`src/rtl/bcd_pkg.sv`:
```
// Shared types for the serial BCD modulus checker: digit type, FSM states
// and a BCD range helper.
package bcd_pkg;

    localparam int BCD_W   = 4;
    localparam int BCD_MAX = 9;

    typedef logic [BCD_W-1:0] bcd_digit_t;

    // IDLE: waiting for the first digit of a frame
    // ACCUM: mid-frame, folding digits into the running remainder
    // HOLD: result presented, waiting for the consumer
    typedef enum logic [1:0] {
        IDLE  = 2'd0,
        ACCUM = 2'd1,
        HOLD  = 2'd2
    } bcd_state_t;

    // True when the nibble is a legal decimal digit.
    function automatic logic is_bcd(input bcd_digit_t d);
        return (d <= bcd_digit_t'(BCD_MAX));
    endfunction

endpackage

```
`src/rtl/bcd_mod_step.sv`:
```
// One Horner step of the decimal-to-modulus fold: r' = (r*10 + d) mod DIVISOR.
// Purely combinational; the intermediate fits in 8 bits (r <= 14, d <= 15).
module bcd_mod_step
    import bcd_pkg::*;
#(
    parameter int DIVISOR = 3,
    parameter int REM_W   = $clog2(DIVISOR)
) (
    input  logic [REM_W-1:0] rem_i,
    input  bcd_digit_t       digit_i,
    output logic [REM_W-1:0] rem_o
);

    logic [7:0] wide;

    // Shift the running remainder one decimal place, add the digit, reduce.
    always_comb begin
        wide  = 8'(rem_i) * 8'd10 + 8'(digit_i);
        rem_o = REM_W'(wide % 8'(DIVISOR));
    end

endmodule

```
`src/rtl/bcd_mod_stream.sv`:
```
// Serial BCD number -> remainder mod DIVISOR, one digit per cycle, MSD first.
// Frames end on in_last; the result is held on a valid/ready output until taken.
// Optional feature: define BCD_CHECK_EN to flag non-BCD digits on out_err.
module bcd_mod_stream
    import bcd_pkg::*;
#(
    parameter int NDIG    = 4,
    parameter int DIVISOR = 3,
    localparam int CNT_W  = $clog2(NDIG + 1),
    localparam int REM_W  = $clog2(DIVISOR)
) (
    input  logic             clk,
    input  logic             rst,
    input  logic             in_valid,
    output logic             in_ready,
    input  logic [BCD_W-1:0] in_digit,
    input  logic             in_last,
    output logic             out_valid,
    input  logic             out_ready,
    output logic [REM_W-1:0] out_rem,
    output logic             out_div,
    output logic [CNT_W-1:0] out_ndig,
    output logic             out_ovf,
    output logic             out_err
);

    bcd_state_t       state_q, state_d;
    logic [REM_W-1:0] acc_q, acc_d;
    logic [CNT_W-1:0] cnt_q, cnt_d;
    logic             ovf_q, ovf_d;
    logic [REM_W-1:0] out_rem_q, out_rem_d;
    logic             out_div_q, out_div_d;
    logic [CNT_W-1:0] out_ndig_q, out_ndig_d;
    logic             out_ovf_q, out_ovf_d;

    logic             accept;
    logic             first;
    logic             done;
    logic [REM_W-1:0] rem_base, rem_step;
    logic [CNT_W-1:0] cnt_base, cnt_step;
    logic             ovf_base, ovf_step, cnt_sat;

    // Ready drops combinationally while reset is held so nothing slips in.
    assign in_ready  = ~rst & (state_q != HOLD);
    assign out_valid = (state_q == HOLD);
    assign accept    = in_valid & in_ready;
    assign done      = out_valid & out_ready;
    // A frame always starts from a zero accumulator, whatever is left in acc_q.
    assign first     = (state_q == IDLE);

    assign out_rem   = out_rem_q;
    assign out_div   = out_div_q;
    assign out_ndig  = out_ndig_q;
    assign out_ovf   = out_ovf_q;

    bcd_mod_step #(
        .DIVISOR (DIVISOR),
        .REM_W   (REM_W)
    ) u_step (
        .rem_i   (rem_base),
        .digit_i (bcd_digit_t'(in_digit)),
        .rem_o   (rem_step)
    );

    // Per-digit update of count / overflow; remainder keeps folding past NDIG.
    always_comb begin
        rem_base = first ? '0 : acc_q;
        cnt_base = first ? '0 : cnt_q;
        ovf_base = first ? 1'b0 : ovf_q;
        cnt_sat  = (cnt_base == CNT_W'(NDIG));
        cnt_step = cnt_sat ? cnt_base : cnt_base + 1'b1;
        ovf_step = ovf_base | cnt_sat;
    end

    // Next-state and result capture.
    always_comb begin
        state_d    = state_q;
        acc_d      = acc_q;
        cnt_d      = cnt_q;
        ovf_d      = ovf_q;
        out_rem_d  = out_rem_q;
        out_div_d  = out_div_q;
        out_ndig_d = out_ndig_q;
        out_ovf_d  = out_ovf_q;
        case (state_q)
            IDLE, ACCUM: begin
                if (accept) begin
                    acc_d = rem_step;
                    cnt_d = cnt_step;
                    ovf_d = ovf_step;
                    if (in_last) begin
                        state_d    = HOLD;
                        out_rem_d  = rem_step;
                        out_div_d  = (rem_step == '0);
                        out_ndig_d = cnt_step;
                        out_ovf_d  = ovf_step;
                    end else begin
                        state_d = ACCUM;
                    end
                end
            end
            HOLD: begin
                if (done) state_d = IDLE;
            end
            default: state_d = IDLE;
        endcase
    end

    // State, accumulator and output registers.
    always_ff @(posedge clk or posedge rst) begin
        if (rst) begin
            state_q    <= IDLE;
            acc_q      <= '0;
            cnt_q      <= '0;
            ovf_q      <= 1'b0;
            out_rem_q  <= '0;
            out_div_q  <= 1'b0;
            out_ndig_q <= '0;
            out_ovf_q  <= 1'b0;
        end else begin
            state_q    <= state_d;
            acc_q      <= acc_d;
            cnt_q      <= cnt_d;
            ovf_q      <= ovf_d;
            out_rem_q  <= out_rem_d;
            out_div_q  <= out_div_d;
            out_ndig_q <= out_ndig_d;
            out_ovf_q  <= out_ovf_d;
        end
    end

`ifdef BCD_CHECK_EN
    logic err_q, err_d;
    logic out_err_q, out_err_d;
    logic err_step;

    // Sticky non-BCD flag; the digit itself still goes through the fold.
    always_comb begin
        err_step  = (first ? 1'b0 : err_q) | ~is_bcd(bcd_digit_t'(in_digit));
        err_d     = err_q;
        out_err_d = out_err_q;
        if (accept) begin
            err_d = err_step;
            if (in_last) out_err_d = err_step;
        end else if (done) begin
            err_d     = 1'b0;
            out_err_d = 1'b0;
        end
    end

    // Error flag registers.
    always_ff @(posedge clk or posedge rst) begin
        if (rst) begin
            err_q     <= 1'b0;
            out_err_q <= 1'b0;
        end else begin
            err_q     <= err_d;
            out_err_q <= out_err_d;
        end
    end

    assign out_err = out_err_q;
`else
    assign out_err = 1'b0;
`endif

endmodule
```
`config.mk`:
```
export PLATFORM = asap7
export DESIGN_NAME = bcd_mod_stream
export DESIGN_NICKNAME = d
export VERILOG_FILES = /design/src/rtl/bcd_pkg.sv /design/src/rtl/bcd_mod_step.sv /design/src/rtl/bcd_mod_stream.sv
export SDC_FILE = /design/constraint.sdc
export NUM_CORES = 1
export LEC_CHECK = 0
export BUFFER_PORTS_ARGS = -buffer_cell BUFx2_ASAP7_75t_R
export CAP_MARGIN = 30
export CORE_MARGIN = 1.5
export CORE_UTILIZATION = 45
export CORNER = TC
export DETAILED_ROUTE_END_ITERATION = 10
export PLACE_DENSITY = 0.67
export SYNTH_ARGS = -nofsm -noshare
export SYNTH_HDL_FRONTEND = slang
export SYNTH_SLANG_ARGS = --single-unit
```
`constraint.sdc`:
```
# times in ps, capacitances in fF
create_clock -name clk -period 430 [get_ports clk]
set_input_delay 0 -clock clk [delete_from_list [all_inputs] [get_ports clk]]
set_output_delay 0 -clock clk [all_outputs]
set_load 2 [all_outputs]
```
==> results of run 1 <==
## report_power, final
| part | internal [mW] | switching (mW) | leakage, nW |
|---|---|---|---|
| clock network | 0.0169 | 0.0137 | 0.512 |
| logic | 0.0749 | 0.0764 | 11.9 |
| registers | 0.0518 | 0.00925 | 2.46 |
## tightest hold or removal path: cells and delay by family
kind,cells,cell delay (ps)
AO/OA/AOI/OAI,1,9
buffers and inverters,3,53
## sequential cells by signal, summed over array words and instances (netlist names)
name / count
cnt_q: 3
out_ndig: 3
acc_q: 2
out_rem: 2
state_q: 2
out_div: 1
out_ovf: 1
ovf_q: 1
## metal layers
metal  global-route usage (%)  wire length, um  up-vias  part of all wire [%]
M4                       2.55               29        8                   8.8
M3                       9.84              163       57                    49
M5                       1.22                8        0                   2.4
M7                          0                0        -                     0
M2                       10.0              129      718                    39
M1                          -                -      534                     -
M6                          0                0        0                     0
## Yosys cell counts (2+ instances only)
| master | instances |
|---|---|
| AO221x1 | 4 |
| AO31x2 | 2 |
| AND3x1 | 7 |
| AND5x1 | 2 |
| AND2x2 | 16 |
| XNOR2x2 | 5 |
| OA211x2 | 2 |
| NAND2x1 | 7 |
| AND4x1 | 5 |
| AOI22x1 | 2 |
| OR3x1 | 2 |
| BUFx2 | 3 |
| OR2x2 | 3 |
| OA21x2 | 6 |
| OAI21x1 | 4 |
| XOR2x2 | 2 |
| DFFASRHQNx1 | 15 |
| NOR2x1 | 5 |
| INVx1 | 20 |
| AO21x1 | 13 |
## cell type report
type	count	area, um2	share of cell area, %
Multi-Input combinational cell	96	10.5	48.6
Sequential cell	15	5.69	26.4
Timing Repair Buffer	28	2.11	9.80
Tap cell	44	1.28	5.95
Inverter	20	0.875	4.05
Tie cell	16	0.700	3.24
Clock buffer	4	0.423	1.96
## worst max path at each step
stage                from         end  slack [ps]  cells after the start
2_1_floorplan    acc_q[0]  out_rem[1]          30                     10
3_3_place_gp     acc_q[0]    acc_q[1]          42                     10
3_5_place_dp     acc_q[0]    acc_q[1]          37                     10
4_1_cts          acc_q[0]    acc_q[1]          34                     10
5_1_grt        state_q[1]  out_rem[1]          22                     10
6_report         acc_q[0]    acc_q[1]          34                     10
## repair_timing
item	CTS	global route
endpoints found under the hold margin	18	0
resized for setup	0	0
hold buffers	6	0
## kinds of logic (layout without fill, tap and decap cells)
| group | Yosys count | in the layout | synth area share (%) |
|---|---|---|---|
| flops | 15 | 15 | 32.7 |
| compound gates | 39 | 39 | 26.7 |
| buf+inv | 23 | 52 | 6.30 |
| other cells | 2 | 16 | 0.504 |
| xor+xnor | 8 | 8 | 7.47 |
| fa+ha+maj | 1 | 1 | 1.18 |
| simple gates | 48 | 48 | 25.1 |
## stage by stage
stage	std cells	cell area, um2	util [%]	setup WS [ps]
2_1_floorplan	150	18.0	-	29.6
3_3_place_gp	213	20.7	56.7	42.4
3_5_place_dp	213	20.7	56.7	36.9
4_1_cts	223	21.6	59.0	33.9
5_1_grt	223	21.6	59.0	22.3
6_report	223	21.6	59.0	34.3
==> flow_summary.yaml, run 1 <==
floorplanning:
  die_y_um: 9.21
  rows: 22
  start_util_pct: 47.5
  core_area_um2: 36.6
  fp.dieArea_um2: 84.8
  die_x_um: 9.21
  ioPinCount: 19
drt:
  wl_um: 330
  wire_per_inst_um: 1.48
  vias_per_cell: 5.91
  drt-initial-drc-count: 70
  via_count: 1317
  drt-pass1-iter-count: 4
  drc_errors: 0
  drtAntennaViolNets: 0
critical_path:
  crit_arrival_ps: 425
  slowest_delay_ps: 65
  crit_type: "reg -> reg"
  crit_required_ps: 459
  cp_cell_sequence: "AO21x2, OR2x2, FAx1, XNOR2x2, XOR2x2, XNOR2x1, OAI21x1, NAND2x1, AO221x1, AO31x2"
  worstReg2RegEnd: "acc_q[1]"
  crit_fanout: 5
  crit_buf_inv: 0
  end_kind: "flip-flop"
  cp_slowest_cell: "DFFASRHQNx1"
  path_delay_family: "compound AO/OA/AOI/OAI gates"
  rrSetupSlack_ps: 34
  reg2reg_depth: 10
  crit_path_start_kind: "flip-flop"
  r2r-start: "acc_q[0]"
cells_and_area:
  drive_above_1_share_pct: 39.7
  antenna_cells: 0
  fillCellCount: 206
  area_delta_synth_final_pct: 24.3
  layout_common_cells: "26 x BUFx2, 20 x INVx1, 16 x AND2x2, 15 x DFFASRHQNx1, 15 x TIEHIx1"
  nets: 190
  final_common_cell: "BUFx2"
global_routing:
  grt_max_degree: 16
  gr-total-overflow: 0
  grt_pass1_vias: 1302
  grt_usage_pct: 4.87
  grt_pass1_wl_um: 562
yosys:
  synth.distinct_cells: 31
  synth_area_per_cell_um2: 0.128
  synth_ff_type: "DFFASRHQNx1"
  yosys.area.top_type: "DFFASRHQNx1"
  postSynthCellCount: 136
  ys_seq_area_share_pct: 32.7
  async_flop_share_pct: 100
  yosys_register_bits: 15
  syn_area_um2: 17.4
  netlist.area_leader.share_pct: 32.7
  yosysWarnings: 1
  synth_area_leaders: "DFFASRHQNx1 33%, AND2x2 8.1%, AO21x1 6.5%"
placement:
  gp_congestion: 0.497
  portBuffers: 17
  dp_hpwl_um: 268
min_path:
  hp-class: "in -> reg"
  hold_end: "state_q[0]"
  hold_depth: 4
  hold_start: "in_last"
cts:
  cts_root_buf: "BUFx2"
  clockBufferDepth: 2
  clk_latency_ps: 44
  cts_setup_buffers: 0
  clkSinkCount: 15
  clk_pin_slew_worst_paths_ps: 27
  numCtsBuffers: 3
  cts_tree: "built"
  htree_levels: 1
run_status:
  outcome: "completed"
flow_run:
  maxCapViolCount: 0
timing:
  finalSetupViolCount: 0
  drv_slew: 0
  finalCriticalPeriod_ps: 396
  final_hold_viol_count: 0
  grt_setup_unrepaired: "false"
  period_share_pct: 92.0
  final.setup.tns_ps: 0
  clock_skew_ps: 3.94
  hold_ws_ps: 1.52
  max_freq_mhz: 2530
  maxSlewHeadroom_pct: 75.4
  tightest_slew_ps: 78.9
pwr:
  power_density_nw_per_um2: 11300
  ir_drop_mv: 3.10
  total_leakage_power_nw: 14.9
  fin_total_pwr_mw: 0.243
Note: power is estimated with default switching activity, not from simulation.
==> run 2: changes to the inputs <==
Settings changed: CORE_UTILIZATION 45 to 55, PLACE_DENSITY 0.67 to 0.78.
==> run 2 against run 1 <==
Final area decreased by 0.54%. Cell count is 1.8% lower. First-iteration DRC count is 66% lower. Power grew 0.21%. Wire length increased by 0.30%. Clock skew grew 0.23 ps. Setup slack got worse by 5.5 ps. Global-route usage grew 0.47 points. Sequential share of layout area increased by 0.14 points. Die area shrank 12%. Maximum frequency decreased by 1.4%. Largest cell class unchanged. Non-clock buffer count unchanged.
==> flow_summary.yaml, run 2 (synthesis gave the netlist of run 1 again) <==
cells_and_area:
  nets: 190
  antenna_cells: 0
  fillCellCount: 173
  final_common_cell: "BUFx2"
  layout_common_cells: "26 x BUFx2, 20 x INVx1, 16 x AND2x2, 15 x DFFASRHQNx1, 15 x TIEHIx1"
  drive_above_1_share_pct: 39.7
  area_delta_synth_final_pct: 23.6
cts:
  cts_tree: "built"
  clkSinkCount: 15
  htree_levels: 1
  clockBufferDepth: 2
  clk_pin_slew_worst_paths_ps: 26
  clk_latency_ps: 44
  cts_setup_buffers: 0
  numCtsBuffers: 3
  cts_root_buf: "BUFx2"
critical_path:
  crit_path_start_kind: "flip-flop"
  reg2reg_depth: 10
  crit_type: "reg -> reg"
  end_kind: "flip-flop"
  crit_required_ps: 458
  crit_arrival_ps: 429
  crit_fanout: 5
pwr:
  total_leakage_power_nw: 14.9
  internal-power_mw: 0.144
  ir_drop_mv: 5.79
  p_seq_share_pct: 25.1
  switchingPower_mw: 0.0999
  power_density_nw_per_um2: 11300
  comb_power_share_pct: 62.5
  swShare_pct: 41.0
  fin_total_pwr_mw: 0.244
  clkPwrFrac_pct: 12.4
global_routing:
  grt_pass1_vias: 1237
  gr-total-overflow: 0
  grt_pass1_wl_um: 538
  grt_max_degree: 16
  grt_usage_pct: 5.34
flow_run:
  maxCapViolCount: 0
timing:
  final_hold_viol_count: 0
  grt_setup_unrepaired: "false"
  clock_skew_ps: 4.17
  drv_slew: 0
  maxSlewHeadroom_pct: 75.2
  finalCriticalPeriod_ps: 401
  finalSetupViolCount: 0
  max_freq_mhz: 2490
  final.setup.tns_ps: 0
  period_share_pct: 93.3
  tightest_slew_ps: 79.3
drt:
  drc_errors: 0
  drt-initial-drc-count: 24
  vias_per_cell: 6.17
  wire_per_inst_um: 1.51
  drtAntennaViolNets: 0
  wl_um: 331
  via_count: 1351
  drt-pass1-iter-count: 3
run_status:
  outcome: "completed"
min_path:
  hp-class: "in -> reg"
  hold_depth: 4
placement:
  portBuffers: 17
  gp_congestion: 0.508
  dp_hpwl_um: 276
floorplanning:
  die_y_um: 8.62
  fp.dieArea_um2: 74.3
  start_util_pct: 57.8
  ioPinCount: 19
  die_x_um: 8.62
  core_area_um2: 30.0
  rows: 20
-- run 2: cell counts in the layout (fill, tap and decap cells not counted) --
Identical to the previous run, type by type.
-- run 2: cell type report --
type                    count  area (um2)  area share, %
clock buffers               4       0.423           1.97
inverters                  20       0.875           4.08
multi-input cells          96        10.5           48.9
flip-flops and latches     15        5.69           26.5
well taps                  40        1.17           5.43
tie cells                  16       0.700           3.26
repair buffers             28        2.11           9.85
-- run 2: worst paths after layout --
path	start	slack, ps	endpoint
max reg2reg	state_q[1]	29	acc_q[1]
min	in_last	2	state_q[0]
max in group asynchronous	rst	392	state_q[0]
min in group asynchronous	rst	16	ovf_q
max	state_q[1]	29	acc_q[1]
min reg2reg	out_ndig[1]	69	out_ndig[1]
-- run 2: critical path, cell delays in order (launching register included) --
cell,delay (ps)
DFFASRHQNx1,66
AO21x2,39
OR2x2,30
FAx1,26
XNOR2x2,44
XOR2x2,43
XNOR2x1,26
OAI21x1,22
NAND2x1,28
AO221x1,37
AO31x2,24
-- run 2: power by group through the flow --
| stage | Clock, mW | Sequential (mW) | Combinational (mW) |
|---|---|---|---|
| floorplan | 0 | 0.0632 | 0.123 |
| global placement | 0 | 0.0619 | 0.148 |
| detailed placement | 0 | 0.0622 | 0.151 |
| CTS | 0.0304 | 0.0611 | 0.152 |
| global route | 0.0317 | 0.0620 | 0.158 |
| finish | 0.0303 | 0.0611 | 0.152 |
-- run 2: metal layers --
layer | global-route usage (%) | vias up | wire (um)
M1 | - | 534 | -
M2 | 10.8 | 729 | 122
M3 | 11.5 | 80 | 171
M4 | 2.47 | 8 | 32
M5 | 1.09 | 0 | 5
M6 | 0 | 0 | 0
M7 | 0 | - | 0
-- run 2: per-stage QoR --
step,std cells,cell area [um2],hold WS (ps),util [%],worst slack (ps)
2_1_floorplan,150,18.0,-3.63,-,29.6
5_1_grt,219,21.5,0.340,71.5,18.6
3_5_place_dp,209,20.6,19.8,68.6,34.9
4_1_cts,219,21.5,1.75,71.5,30.9
6_report,219,21.5,2.01,71.5,28.7
3_3_place_gp,209,20.6,21.3,68.6,44.5
-- run 2: repair_timing --
action | in CTS | in global routing
resized for setup | 0 | 0
hold buffers | 6 | 0
hold endpoints to repair | 21 | 0
==> run 3: changes to the inputs <==
Settings changed: CORE_MARGIN 1.5 to 1.
==> run 3 against run 2 <==
Via count down 2.0%. Non-clock buffer count did not move. Cell count stayed put. Power hardly changed. Register-to-register slack improved by 2 ps. Clock-buffer cell count did not move. Hold slack got worse by 0.65 ps. Setup slack better by 1.6 ps. Sequential power about the same. Final area is the same. Utilization is the same. Largest cell class unchanged.
==> flow_summary.yaml, run 3 (synthesis gave the netlist of run 1 again) <==
global_routing:
  grt_usage_pct: 6.91
  grt_max_degree: 16
  grt_pass1_vias: 1252
  gr-total-overflow: 0
  grt_pass1_wl_um: 534
pwr:
  ir_drop_mv: 6.26
  total_leakage_power_nw: 14.9
  fin_total_pwr_mw: 0.244
  power_density_nw_per_um2: 11400
cts:
  cts_resized: 0
  clockBufferDepth: 2
  numCtsBuffers: 3
  cts_setup_buffers: 0
  cts_hold_buf: 6
  cts_tree: "built"
  htree_levels: 1
  clkSinkCount: 15
  cts_root_buf: "BUFx2"
  clk_latency_ps: 43
  clk_pin_slew_worst_paths_ps: 28
floorplanning:
  start_util_pct: 57.8
  ioPinCount: 19
  rows: 20
  die_y_um: 7.62
  die_x_um: 7.62
  core_area_um2: 30.0
  fp.dieArea_um2: 58.0
placement:
  gp_congestion: 0.509
  dp_hpwl_um: 246
  place_inst: 209
  portBuffers: 17
  pre_cts_ws_ps: 37.7
min_path:
  hp-class: "in -> reg"
timing:
  clock_skew_ps: 3.11
  period_share_pct: 93.0
  final.setup.tns_ps: 0
  finalCriticalPeriod_ps: 400
  finalSetupViolCount: 0
  tightest_slew_ps: 77.1
  maxSlewHeadroom_pct: 75.9
  drv_slew: 0
  grt_setup_unrepaired: "false"
  final_hold_viol_count: 0
  hold_ws_ps: 1.36
  setup_ws_ps: 30.3
  max_freq_mhz: 2500
cells_and_area:
  fillCellCount: 160
  antenna_cells: 0
  layout_common_cells: "26 x BUFx2, 20 x INVx1, 16 x AND2x2, 15 x DFFASRHQNx1, 15 x TIEHIx1"
  stdcell_count: 219
  area_delta_synth_final_pct: 23.6
  nets: 190
  drive_above_1_share_pct: 39.7
  final_common_cell: "BUFx2"
  seq_area_um2: 5.69
  multi_input_area_um2: 10.5
run_status:
  outcome: "completed"
critical_path:
  crit_arrival_ps: 427
  crit_fanout: 5
  crit_path_start_kind: "flip-flop"
  crit_type: "reg -> reg"
  end_kind: "flip-flop"
  crit_required_ps: 458
drt:
  wl_um: 320
  wire_per_inst_um: 1.46
  drt-pass1-iter-count: 4
  vias_per_cell: 6.05
  drt-initial-drc-count: 29
  m2_length_um: 110
  m4WireLength_um: 35
  drtAntennaViolNets: 0
  via_count: 1324
  drc_errors: 0
  m3_length_um: 165
flow_run:
  maxCapViolCount: 0
run 3: worst paths after layout:
kind,start,endpoint,slack [ps],cells past startpoint
worst max-delay path,state_q[1],acc_q[1],30,10
worst min-delay path,in_last,state_q[0],1,4
worst max register to register,state_q[1],acc_q[1],30,10
worst min register to register,out_ovf,out_ovf,68,2
max in group asynchronous,rst,acc_q[1],391,5
min in group asynchronous,rst,state_q[1],16,5
run 3: area by class of cell:
cell class	instances	area share, %
timing repair buffer	28	9.85
tap	40	5.43
inverter	20	4.08
clock buffer	4	1.97
sequential	15	26.5
tie	16	3.26
multi-input combinational	96	48.9
run 3: critical path, stage by stage, from the launching register on:
cell,delay [ps]
DFFASRHQNx1,66
AO21x2,38
OR2x2,30
FAx1,25
XNOR2x2,43
XOR2x2,43
XNOR2x1,26
OAI21x1,22
NAND2x1,29
AO221x1,37
AO31x2,23
run 3: per-layer routing:
layer	vias up	track usage [%]	share of wire, %
M7	-	0	0
M1	535	-	-
M2	704	14.6	34
M6	0	0	0
M4	8	2.83	11
M5	0	1.80	2.5
M3	77	14.5	52
run 3: power breakdown:
group | total, mW | switching, mW | internal, mW
clock network | 0.0307 | 0.0138 | 0.0169
logic | 0.152 | 0.0770 | 0.0749
registers | 0.0610 | 0.00920 | 0.0518
total | 0.244 | 0.100 | 0.144
run 3: per-stage QoR:
step	utilization [%]	instance area, um2
after floorplan	-	18.0
after global placement	68.6	20.6
after detailed placement	68.6	20.6
after CTS	71.5	21.5
after global routing	71.5	21.5
final	71.5	21.5
